$ cat config.mk
export PLATFORM = asap7
export DESIGN_NAME = trigger_wheel_gen
export DESIGN_NICKNAME = d
export VERILOG_FILES = /design/src/rtl/trigger_wheel_gen.sv
export SDC_FILE = /design/constraint.sdc
export NUM_CORES = 1
export LEC_CHECK = 0
export BUFFER_PORTS_ARGS = -buffer_cell BUFx2_ASAP7_75t_R
export CORE_ASPECT_RATIO = 0.5
export CORE_UTILIZATION = 55
export CORNER = BC
export DETAILED_ROUTE_END_ITERATION = 8
export PLACE_DENSITY = 0.76
export SLEW_MARGIN = 20
export SYNTH_ARGS = -nofsm -noshare
export SYNTH_HDL_FRONTEND = slang
export SYNTH_SLANG_ARGS = --single-unit
$ cat constraint.sdc
# times in ps, capacitances in fF
create_clock -name clk -period 380 [get_ports clk]
set_clock_uncertainty 5 [all_clocks]
set_input_delay 114 -clock clk [delete_from_list [all_inputs] [get_ports clk]]
set_output_delay 114 -clock clk [all_outputs]
set_load 2 [all_outputs]
$ cat src/rtl/trigger_wheel_gen.sv
// trigger_wheel_gen
//   Crank/cam trigger-pattern generator. Emits an N-minus-M crank tooth train
//   with a runtime-programmable tooth period and a cam pulse once per 720 deg.
//
// Parameters
//   TEETH     : tooth positions per crank revolution (including missing), >= 3
//   MISSING   : missing teeth, occupying slots TEETH-MISSING .. TEETH-1
//   PERIOD_W  : width of tooth_period
//   CAM_TOOTH : slot in which cam_out is high on cam-phase-0 revolutions
//   IDX_W     : width of tooth_idx
//
// Ports
//   clk          : EFI clock, rising edge
//   reset_n      : synchronous reset, active low
//   enable       : run when 1, idle when 0
//   tooth_period : clk cycles per tooth slot (values below 2 act as 2)
//   crank_out    : high for the first floor(P/2) cycles of each present slot
//   cam_out      : high for the whole CAM_TOOTH slot every second revolution
//   tooth_idx    : current tooth slot
//   rev_strobe   : one-cycle pulse on the first cycle after a revolution wrap
module trigger_wheel_gen #(
    parameter int TEETH     = 36,
    parameter int MISSING   = 1,
    parameter int PERIOD_W  = 16,
    parameter int CAM_TOOTH = 0,
    parameter int IDX_W     = $clog2(TEETH)
) (
    input  logic                clk,
    input  logic                reset_n,
    input  logic                enable,
    input  logic [PERIOD_W-1:0] tooth_period,
    output logic                crank_out,
    output logic                cam_out,
    output logic [IDX_W-1:0]    tooth_idx,
    output logic                rev_strobe
);

    typedef enum logic {
        ST_IDLE,
        ST_RUN
    } state_t;

    // One extra bit so TEETH-MISSING still fits when MISSING = 0.
    localparam logic [IDX_W:0]   PRESENT  = (IDX_W+1)'(TEETH - MISSING);
    localparam logic [IDX_W-1:0] LAST     = IDX_W'(TEETH - 1);
    localparam logic [IDX_W-1:0] CAM_SLOT = IDX_W'(CAM_TOOTH);
    localparam logic [PERIOD_W-1:0] P_MIN = PERIOD_W'(2);

    state_t              state, state_nxt;
    logic [PERIOD_W-1:0] cnt, cnt_nxt;
    logic [PERIOD_W-1:0] p_lat, p_lat_nxt;
    logic [PERIOD_W-1:0] p_eff;
    logic [IDX_W-1:0]    tooth, tooth_nxt;
    logic                cam_ph, cam_ph_nxt;
    logic                wrap, wrap_nxt;
    logic                running;

    always_ff @(posedge clk) begin
        if (!reset_n) begin
            state  <= ST_IDLE;
            cnt    <= '0;
            p_lat  <= '0;
            tooth  <= '0;
            cam_ph <= 1'b0;
            wrap   <= 1'b0;
        end else begin
            state  <= state_nxt;
            cnt    <= cnt_nxt;
            p_lat  <= p_lat_nxt;
            tooth  <= tooth_nxt;
            cam_ph <= cam_ph_nxt;
            wrap   <= wrap_nxt;
        end
    end

    always_comb begin
        state_nxt  = state;
        cnt_nxt    = cnt;
        p_lat_nxt  = p_lat;
        tooth_nxt  = tooth;
        cam_ph_nxt = cam_ph;
        wrap_nxt   = 1'b0;
        p_eff      = (tooth_period < P_MIN) ? P_MIN : tooth_period;

        case (state)
            ST_IDLE: begin
                cnt_nxt    = '0;
                tooth_nxt  = '0;
                cam_ph_nxt = 1'b0;
                if (enable) begin
                    state_nxt = ST_RUN;
                    p_lat_nxt = p_eff;
                end
            end
            ST_RUN: begin
                if (!enable) begin
                    state_nxt  = ST_IDLE;
                    cnt_nxt    = '0;
                    p_lat_nxt  = '0;
                    tooth_nxt  = '0;
                    cam_ph_nxt = 1'b0;
                end else if (cnt < p_lat - PERIOD_W'(1)) begin
                    cnt_nxt = cnt + 1'b1;
                end else begin
                    // Period is only resampled at slot boundaries so a
                    // slot never changes length part-way through.
                    cnt_nxt   = '0;
                    p_lat_nxt = p_eff;
                    if (tooth == LAST) begin
                        tooth_nxt  = '0;
                        cam_ph_nxt = ~cam_ph;
                        wrap_nxt   = 1'b1;
                    end else begin
                        tooth_nxt = tooth + 1'b1;
                    end
                end
            end
            default: state_nxt = ST_IDLE;
        endcase
    end

    // Outputs decode registered state only; no input reaches them directly.
    assign running    = (state == ST_RUN);
    assign crank_out  = running && ({1'b0, tooth} < PRESENT) && (cnt < (p_lat >> 1));
    assign cam_out    = running && (tooth == CAM_SLOT) && !cam_ph;
    assign tooth_idx  = tooth;
    assign rev_strobe = wrap;

endmodule
After elaboration in Yosys (flattened, before gate mapping). Index checks and enable logic that the tools add are counted.

Shift operators: 0. Eq/ne operators: 4. Add/subtract/negate cells: 3. Bitwise operators: 4. Multiply operators: 0. Div/mod/pow operators: 0. Magnitude comparators: 4. Mux-type cells: 18. Reduce and logical (&&, ||, !) cells: 9.

Operators by type and width (count): $mux 16 (6); $pmux 16 s2 (2); $mux 6 (3); $add 16x1->16 const B (1); $lt 16x15->1 (1); $lt 16x16->1 (1); $lt 16x2->1 const B (1); $sub 16x1->16 const B (1); $pmux 6 s2 (1); $add 6x1->6 const B (1); $eq 6x6->1 const B (1); $logic_not 6->1 (1); $lt 6x6->1 const B (1); $mux 1 (5); $logic_and 1x1->1 (4); $not 1->1 (4); $reduce_and 2->1 (2); $reduce_or 4->1 (1); $ne 3x2->1 const B (1); $ne 3x3->1 const B (1); $ne 2x2->1 const B (1); $pmux 1 s2 (1); $logic_not 1->1 (1).

Latch bits: 0. Output and inout port bits: 9. Memory bits (writable): 0. ROM bits: 0. Bits in registers: 41. Input bits: 19. Memories kept: 0.

Longest topological paths before layout. Gate-level depths: netlist of the first run.

Depth in word-level cells: 5. Depth in mapped cells: 11.

Least setup slack after synthesis of the first run. OpenSTA, ideal clock, no wires.

Path type: flip-flop to output port. Start: register p_lat[1]. End: output port crank_out. Arrival: 196.1 ps. Buffers on the path: 0. Data required time: 261.0 ps. Slack: 64.9 ps. Cell stages (with the launch flop): 10. Cells stage by stage: DFFHQNx1 -> INVx1 -> AND2x2 -> MAJx2 -> MAJx2 -> MAJx2 -> AO21x1 -> AO21x1 -> MAJx2 -> OA21x2.

Word-level cells in the longest chain between the ends: 2.

Ends and longest elaborated chain: start, declared (RTL line 51) `logic [PERIOD_W-1:0] p_lat, p_lat_nxt;`; start signal, assigned (RTL line 69) `p_lat <= p_lat_nxt;`; $lt 16x15->1 (RTL line 124) `assign crank_out = running && ({1'b0, tooth} < PRESENT) && (cnt < (p_lat >> 1));`; $logic_and 1x1->1 (RTL line 124); end, declared (RTL line 32) `output logic crank_out,`.

No other way between the ends.

Worst setup path in the final report of the first run. Ends and elaborated chain as after synthesis.

==> results.md, run 1 <==
* ANT nets after route at 0
* Synth-to-Final Area Change at 8.15%
* Root Buffer: BUFx4
* Starting DRT DRC Count at 96
* Inst Count DP at 387
* Worst reg-to-reg path cell count at 9
* Hold Crit Class: register to register
* Die boundary width at 14.4 um
* Max Root-Sink Buffers at 2
* Min-delay src: running
* Cts hold-fix bufs at 0
* Ys flop type: DFFHQNx1
* Sequential share of power at 0.419
* First-pass GRT wire length at 1340 um
* # Max-Cap Violations at 0
* Leakage at 30.7 nW
* Nets at 373
* Num rows at 22
* Hold Fails Final Rpt at 0
* Sequential share of the synthesized area at 0.284
* Yosys warns at 1
* Commonest non-fill, non-tap cell in the layout: DFFHQNx1
* RR Startpoint: p_lat[2]
* Net Sw Power at 0.124 mW
* Critical Path AT at 256 ps
* H-tree levels at 2
* Largest net degree at the start of global routing at 25
* Ant. Diodes at 0
* Post-Syn Instances at 334
* Status: finished clean
* Pwr dens at 9050 nW/um^2
* Final Cycle Share at 0.988
* Fillers at 367
* CTS tree: built
* Rel. slew slack at 0.713
* Kind of start point of the critical path: register
* I/O pin count at 28
* Sw Share at 0.301
* RSZ-0062 raised after global routing: yes
* Synth Net Count at 353
* Synth Area per Inst at 0.126 sq um
* GP Congestion at 0.545
* Via/cell ratio at 8.40
* Port bufs at 27
* Share of post-route cells with drive strength above 1 at 0.394
* Inserted Clock Buffers at 5
* DRC at 0
* Hold Crit Depth at 2
* Crit path setup slack, layout at 4.63 ps
* Final wirelength at 854 um
* Max frequency at 2.66 GHz
* Setup_tns at 0 ps
* CP Class: register to primary output
* Post-synth ARST share at 0
* CTS sink count at 41
* Clk Latency, worst-skew pair at 46 ps
* Distinct cell type count after synthesis at 43
* Worst hold path endpoint: rev_strobe
* HPWL after DPL at 641 um
* First-pass DRT Iterations at 4
* Flop-to-flop setup slack at 35 ps
* Clk pin slew, worst setup/hold paths at 23 ps
* Pre-CTS setup slack at 43.1 ps
* Vias at 3,353
* Setup violations, final at 0
* Remaining global-route overflow at 0
* Logic pwr share at 0.243
* WP data required at 261 ps
* Vias in the first global route at 2,952
* Final Power at 0.412 mW
* Total die area at 118 sq um
* Cell-internal power at 0.288 mW
* Synth Register Bits at 41
* Crit-path max FO at 2
* Power share of the clock group at 0.338
* Reg-to-Reg End: cnt[12]
* Final Critical Period at 375 ps
* Post-Syn Area at 42.1 sq um
* Max Transition Viols Final at 0
* Final std cells w/o fill at 399
* Initial Util at 0.575
* Worst-Margin Slew at 91.7 ps
* Crit. End Element: primary output
* Commonest non-fill, non-tap cells in the layout: 39 x DFFHQNx1, 35 x INVx1, 35 x AND3x1, 26 x BUFx2, 21 x AO21x1
* Wire per inst at 2.14 um
* Max IR drop VDD at 0.00365 V
* Total GRT Usage at 0.0877
* Die Y at 8.18 um
* Core area at 73.1 sq um
==> flip-flops by register name (all words and copies together) (netlist names) <==
name and cells:
cam_ph 1, cnt 16, p_lat 16, rev_strobe 1, running 1, tooth_idx 6
==> stage by stage <==
stage | area, sq um | util | hold slack (ps)
2_1_floorplan | 42.1 | - | 39.7
3_3_place_gp | 43.7 | 0.598 | 42.3
3_5_place_dp | 43.7 | 0.598 | 43.2
4_1_cts | 45.3 | 0.619 | 42.0
5_1_grt | 45.5 | 0.622 | 44.2
6_report | 45.5 | 0.622 | 40.9
==> routing by layer <==
metal,GRT usage,share of wire,wire (um)
M2,0.202,0.39,329
M7,0,0,0
M6,0,0,0
M5,0.0262,0.030,26
M4,0.0314,0.11,97
M3,0.168,0.47,400
==> how the worst max path moves through the flow <==
stage / startpoint / endpoint / slack (ps) / cells past startpoint
6_report: p_lat[1] / crank_out / 5 / 10
5_1_grt: p_lat[1] / crank_out / -2 / 10
4_1_cts: p_lat[1] / crank_out / 3 / 10
3_5_place_dp: p_lat[1] / crank_out / 43 / 10
3_3_place_gp: p_lat[1] / crank_out / 45 / 10
2_1_floorplan: p_lat[1] / crank_out / 65 / 9
==> cell families after synthesis <==
kind of cell / synth area share
buffers and inverters: 0.0783
adders and majority gates: 0.0218
AOI/OAI and AO/OA: 0.260
and+or+nand+nor: 0.291
xor gates and xnor gates: 0.0648
DFF: 0.284
==> critical path: stages (launching register included) <==
cell and delay, ps:
DFFHQNx1 42, INVx1 10, AND2x2 17, MAJx2 19
MAJx2 20, MAJx2 20, AO21x1 16, AO21x1 16
MAJx2 20, OA21x2 17, BUFx3 13
==> timing repair <==
item                       4_1_cts  5_1_grt
pin swaps                        0        3
resized for setup                2        1
setup endpoints to repair        1        1
setup buffers                    2        2
==> cells in the mapped netlist (2+ instances only) <==
cell	n	area (sq um)
MAJx2	7	0.919
AND3x1	35	3.06
NAND3x1	3	0.481
OR4x1	11	1.12
OR3x1	13	1.14
NAND2x1	19	1.66
AOI22x1	6	0.875
AO31x2	2	0.467
BUFx2	13	0.948
AO32x1	3	0.350
DFFHQNx1	41	12.0
INVx1	35	1.53
AND2x4	2	0.292
OAI22x1	3	0.437
XNOR2x2	13	2.08
AND2x2	18	1.57
OA21x2	8	0.816
BUFx6f	3	0.437
AOI21x1	2	0.233
AO33x2	14	2.04
XOR2x2	4	0.642
AND5x1	2	0.233
AO22x1	2	0.262
AND4x1	5	0.510
OR2x2	9	0.787
AO221x1	2	0.292
NOR2x1	5	0.437
AO21x1	21	1.84
OA211x2	10	1.17
OR5x1	3	0.350
AO211x2	2	0.467
OAI21x1	5	0.583
BUFx3	3	0.262
==> power by group through the flow <==
| stage | Combinational (mW) | Clock (mW) | Sequential, mW |
|---|---|---|---|
| 2_1_floorplan | 0.0894 | 0 | 0.177 |
| 3_3_place_gp | 0.0955 | 0 | 0.179 |
| 3_5_place_dp | 0.0967 | 0 | 0.179 |
| 4_1_cts | 0.0982 | 0.140 | 0.173 |
| 5_1_grt | 0.103 | 0.144 | 0.173 |
| 6_report | 0.0999 | 0.139 | 0.172 |
==> area by class of cell <==
| cell class | instances | area, sq um | area share |
|---|---|---|---|
| clock inverters | 2 | 0.423 | 0.00929 |
| inverters | 35 | 1.53 | 0.0337 |
| repair buffers | 33 | 2.51 | 0.0551 |
| clock buffers | 6 | 0.948 | 0.0208 |
| multi-input cells | 238 | 26.8 | 0.589 |
| flip-flops and latches | 41 | 12.0 | 0.263 |
| well taps | 44 | 1.28 | 0.0282 |
(Power assumes the default switching activity.)
==> run 2: changes to the inputs <==
--- a/config.mk
+++ b/config.mk
@@ -5,6 +5,7 @@
 export SDC_FILE = /design/constraint.sdc
 export NUM_CORES = 1
 export LEC_CHECK = 0
+export ABC_AREA = 1
 export BUFFER_PORTS_ARGS = -buffer_cell BUFx2_ASAP7_75t_R
 export CORE_ASPECT_RATIO = 0.5
 export CORE_UTILIZATION = 55
==> results.md, run 2 <==
* Net Sw Power at 0.145 mW
* Clk pin slew, worst setup/hold paths at 19 ps
* Multi-input logic area at 33.3 sq um
* Commonest non-fill, non-tap cell in the layout: NAND2x1
* Final Cycle Share at 0.966
* Sequential share of the synthesized area at 0.241
* Post-Syn Area at 49.7 sq um
* Logic pwr share at 0.305
* Synth top area cells: DFFHQNx1 24%, NAND2x1 15%, OAI21x1 9.9%
* Leakage at 34.0 nW
* Setup_tns at 0 ps
* Die boundary width at 15.4 um
* Most common cell in the synthesized netlist: NAND2x1
* Post-CTS Resized at 0
* Reg area at 12.0 sq um
* H-tree levels at 2
* First-pass GRT wire length at 1480 um
* CTS sink count at 41
* Port bufs at 27
* Vias at 3,534
* First-pass DRT Iterations at 4
* Area leader, netlist: DFFHQNx1
* Vias in the first global route at 3,340
* Share of post-route cells with drive strength above 1 at 0.182
* # Max-Cap Violations at 0
* Finished Cell Area at 52.9 sq um
* Die Y at 8.72 um
* Remaining global-route overflow at 0
* Ant. Diodes at 0
* Final wirelength at 872 um
* Setup violations, final at 0
* Post-Syn Instances at 445
* Synth Area per Inst at 0.112 sq um
* RSZ-0062 raised after global routing: no
* Crit. End Element: primary output
* Cell-internal power at 0.278 mW
* Largest net degree at the start of global routing at 23
* Clk Latency, worst-skew pair at 44 ps
* Critical Path AT at 248 ps
* Ys flop type: DFFHQNx1
* Starting DRT DRC Count at 108
* Max IR drop VDD at 0.00233 V
* Distinct cell type count after synthesis at 30
* Status: finished clean
* Wire per inst at 1.70 um
* Pwr dens at 7990 nW/um^2
* Worst-Margin Slew at 139 ps
* Root Buffer: BUFx4
* Num rows at 24
* Sw Share at 0.343
* Post-CTS setup buffers at 0
* Crit-path max FO at 3
* CTS tree: built
* Fillers at 496
* Kind of start point of the critical path: register
* CP Class: register to primary output
* Sequential share of power at 0.412
* Post-synth top area share at 0.241
* Commonest non-fill, non-tap cells in the layout: 86 x NAND2x1, 62 x INVx1, 42 x OAI21x1, 41 x DFFHQNx1, 37 x NOR2x1
* Core area at 86.8 sq um
* Max Root-Sink Buffers at 2
* Power share of the clock group at 0.283
* Initial Util at 0.572
* Total die area at 135 sq um
* Post-synth ARST share at 0
* Commonest cells post-synth: 86 x NAND2x1, 62 x INVx1, 42 x OAI21x1
* Hold Fails Final Rpt at 0
* Yosys warns at 1
* Fin Hold WS at 39.1 ps
* Nets at 484
* HPWL after DPL at 702 um
* Cts hold-fix bufs at 0
* Synth Net Count at 464
* Via/cell ratio at 6.88
* WP data required at 261 ps
* Synth-to-Final Area Change at 6.52%
* Max Transition Viols Final at 0
* Inserted Clock Buffers at 5
* Rel. slew slack at 0.566
* Area after DPL at 51.9 sq um
* GP Congestion at 0.563
* Total GRT Usage at 0.0829
* Final Power at 0.422 mW
* Synth Register Bits at 41
* Hold Crit Class: register to register
* I/O pin count at 28
* Max frequency at 2.72 GHz
* Final Critical Period at 367 ps
* Final Core Density at 0.610
* ANT nets after route at 0
* DRC at 0
run 2: cell count changes after synthesis, sizes merged, moves of 13 or more:
cell,before,now
INV,35,65
AOI21,2,29
OAI21,5,42
NOR2,5,41
OR3,13,0
AO33,14,0
NAND2,20,90
run 2: layout make-up:
class / instances / share of cell area
inverter: 65 / 0.0548
tap: 48 / 0.0265
timing repair buffer: 32 / 0.0455
clock buffer: 8 / 0.0185
sequential: 41 / 0.226
multi-input combinational: 320 / 0.629
run 2: worst paths after layout:
kind           startpoint            to  slack (ps)  cells after the start
min          tooth_idx[4]  tooth_idx[4]          39                      1
min reg2reg  tooth_idx[4]  tooth_idx[4]          39                      1
max reg2reg      p_lat[7]      p_lat[1]          20                     15
max              p_lat[1]     crank_out          13                     11
run 2: critical path, cell delays in order (launching register included):
cell	delay (ps)
DFFHQNx1	46
INVx1	21
NAND2x1	8
MAJx2	19
AO21x1	17
AOI21x1	10
OAI22x1	11
AOI21x1	12
NOR2x1	11
OAI21x1	10
AND4x1	22
BUFx2	16
run 2: cell families (layout without fill, tap and decap cells):
family	count (synthesis)	count (layout)	synth area share
buffers and inverters	84	105	0.0895
XOR/XNOR	14	14	0.0452
AO/OA/AOI/OAI	95	95	0.219
flip-flops	41	41	0.241
adder cells (fa/ha/maj)	4	4	0.0106
AND/OR/NAND/NOR	207	207	0.395
run 2: through the flow:
stage,setup WS (ps),instances
floorplan,41.5,445
global placement,29.8,506
detailed placement,27.2,506
CTS,11.0,514
global route,3.70,514
finish,12.8,514
run 2: metal layers:
metal / global-route usage / vias to the layer above / wire (um)
M7: 0 / - / 0
M6: 0 / 0 / 0
M5: 0.0223 / 0 / 27
M4: 0.0250 / 28 / 63
M3: 0.150 / 114 / 395
M2: 0.205 / 1899 / 386
M1: - / 1493 / -
run 2: power by group through the flow:
stage / clock [mW] / combinational (mW) / sequential (mW)
final: 0.120 / 0.129 / 0.174
after global routing: 0.126 / 0.135 / 0.174
after CTS: 0.121 / 0.129 / 0.174
after detailed placement: 0 / 0.129 / 0.180
after global placement: 0 / 0.128 / 0.180
after floorplan: 0 / 0.116 / 0.178
==> run 3: changes to the inputs <==
--- a/config.mk
+++ b/config.mk
@@ -7,11 +7,13 @@
 export LEC_CHECK = 0
 export ABC_AREA = 1
 export BUFFER_PORTS_ARGS = -buffer_cell BUFx2_ASAP7_75t_R
+export CAP_MARGIN = 0
 export CORE_ASPECT_RATIO = 0.5
 export CORE_UTILIZATION = 55
 export CORNER = BC
 export DETAILED_ROUTE_END_ITERATION = 8
 export PLACE_DENSITY = 0.76
+export RECOVER_POWER = 50
 export SLEW_MARGIN = 20
 export SYNTH_ARGS = -nofsm -noshare
 export SYNTH_HDL_FRONTEND = slang
==> constraint.sdc (replaced) <==
# times in ps, capacitances in fF
create_clock -name clk -period 350 [get_ports clk]
set_clock_uncertainty 5 [all_clocks]
set_input_delay 105 -clock clk [delete_from_list [all_inputs] [get_ports clk]]
set_output_delay 105 -clock clk [all_outputs]
set_load 2 [all_outputs]
==> results.md, run 3 (synthesis results as in run 2) <==
* Status: finished clean
* Final wirelength at 882 um
* Commonest non-fill, non-tap cell in the layout: NAND2x1
* M3 Usage GRT at 0.158
* Worst-Margin Slew at 136 ps
* Rel. slew slack at 0.575
* Critical path buffers and inverters at 2
* Reg-to-Reg End: p_lat[1]
* DRC at 0
* CP Class: register to primary output
* GR peak layer: M2
* H-tree levels at 2
* Most frequent CP cell: AOI21x1
* Leakage at 36.7 nW
* I/O pin count at 28
* HPWL after DPL at 707 um
* CTS tree: built
* Worst hold path endpoint: tooth_idx[4]
* Hold Fails Final Rpt at 0
* Reg area at 12.0 sq um
* Pwr dens at 8610 nW/um^2
* Worst reg-to-reg path cell count at 16
* Final std cells w/o fill at 534
* Ant. Diodes at 0
* Commonest non-fill, non-tap cells in the layout: 86 x NAND2x1, 60 x INVx1, 42 x OAI21x1, 37 x NOR2x1, 36 x DFFHQNx1
* Die Y at 8.72 um
* Die boundary width at 15.4 um
* Fillers at 456
* Initial Util at 0.572
* WP data required at 240 ps
* Max Transition Viols Final at 0
* Largest net degree at the start of global routing at 22
* Final Cycle Share at 0.984
* Largest stage delay, worst path at 51 ps
* Nets at 504
* CTS sink count at 41
* Crit. End Element: primary output
* Crit path setup slack, layout at 5.65 ps
* ANT nets after route at 0
* Worst path depth at 9
* GR Util M4 at 0.0204
* First-pass GRT wire length at 1470 um
* Final Critical Period at 344 ps
* Critical-path cell list: INVx1, AO22x1, AOI21x1, OAI22x1, AOI21x1, NOR2x1, OAI21x1, AND4x1, BUFx2
* Min-delay src: tooth_idx[4]
* Max frequency at 2.90 GHz
* Inst Count DP at 516
* CP Launch Point: cnt[3]
* Root Buffer: BUFx4
* Via/cell ratio at 6.82
* GP Congestion at 0.561
* Synth-to-Final Area Change at 10.4%
* Critical Path AT at 234 ps
* Final Power at 0.472 mW
* Clk pin slew, worst setup/hold paths at 20 ps
* Final Core Density at 0.632
* Port bufs at 27
* Starting DRT DRC Count at 62
* Share of post-route cells with drive strength above 1 at 0.230
* Total die area at 135 sq um
* Total GRT Usage at 0.0822
* Kind of start point of the critical path: register
* Hold Crit Class: register to register
* Wire per inst at 1.65 um
* RR Startpoint: p_lat[1]
* Vias in the first global route at 3,367
* Max IR drop VDD at 0.00243 V
* Flop-to-flop setup slack at 11 ps
* Remaining global-route overflow at 0
* # Max-Cap Violations at 0
* CP top delay family: compound AO/OA/AOI/OAI gates
* Core area at 86.8 sq um
* Crit-path slowest cell: DFFHQNx2
* Max Root-Sink Buffers at 2
* Vias at 3,641
* First-pass DRT Iterations at 3
* Multi-input logic area at 33.3 sq um
* Clk Latency, worst-skew pair at 43 ps
* Inserted Clock Buffers at 5
* Setup_tns at 0 ps
* Setup violations, final at 0
* Pre-CTS setup slack at 21.9 ps
* Routing usage on M2 at 0.196
* Num rows at 24
* Hold Crit Depth at 1
* Crit-path max FO at 4
-- run 3: worst max path at each step --
| stage | slack (ps) | endpoint |
|---|---|---|
| floorplan | 11 | p_lat[13] |
| global placement | 27 | p_lat[6] |
| detailed placement | 22 | p_lat[7] |
| CTS | 1 | crank_out |
| global route | -0.1 | p_lat[1] |
| finish | 6 | crank_out |
-- run 3: repair_timing --
action,4_1_cts,5_1_grt
setup buffers,2,8
setup endpoints to repair,1,1
hold buffers,0,0
gates resized for setup,1,6
-- run 3: metal layers --
metal / routed length (um) / share of wire
M2: 392 / 0.44
M3: 415 / 0.47
M6: 0 / 0
M4: 47 / 0.053
M5: 28 / 0.032
M7: 0 / 0
-- run 3: cell type report --
class / count / area share
multi-input cells: 320 / 0.607
flip-flops and latches: 41 / 0.219
repair buffers: 52 / 0.0755
inverters: 65 / 0.0535
well taps: 48 / 0.0255
clock buffers: 8 / 0.0191
-- run 3: stage by stage --
stage                     hold WS (ps)  instance area [sq um]
final                             39.5                   54.8
after global routing              42.4                   54.8
after CTS                         40.3                   54.0
after detailed placement          39.7                   52.8
after global placement            39.5                   52.8
after floorplan                   36.5                   49.7
-- run 3: power by group --
group / switching (mW) / internal, mW / leakage [nW]
Sequential: 0.00581 / 0.181 / 6.94
Combinational: 0.0901 / 0.0576 / 28.9
Clock: 0.0607 / 0.0763 / 0.881
Total: 0.157 / 0.315 / 36.7
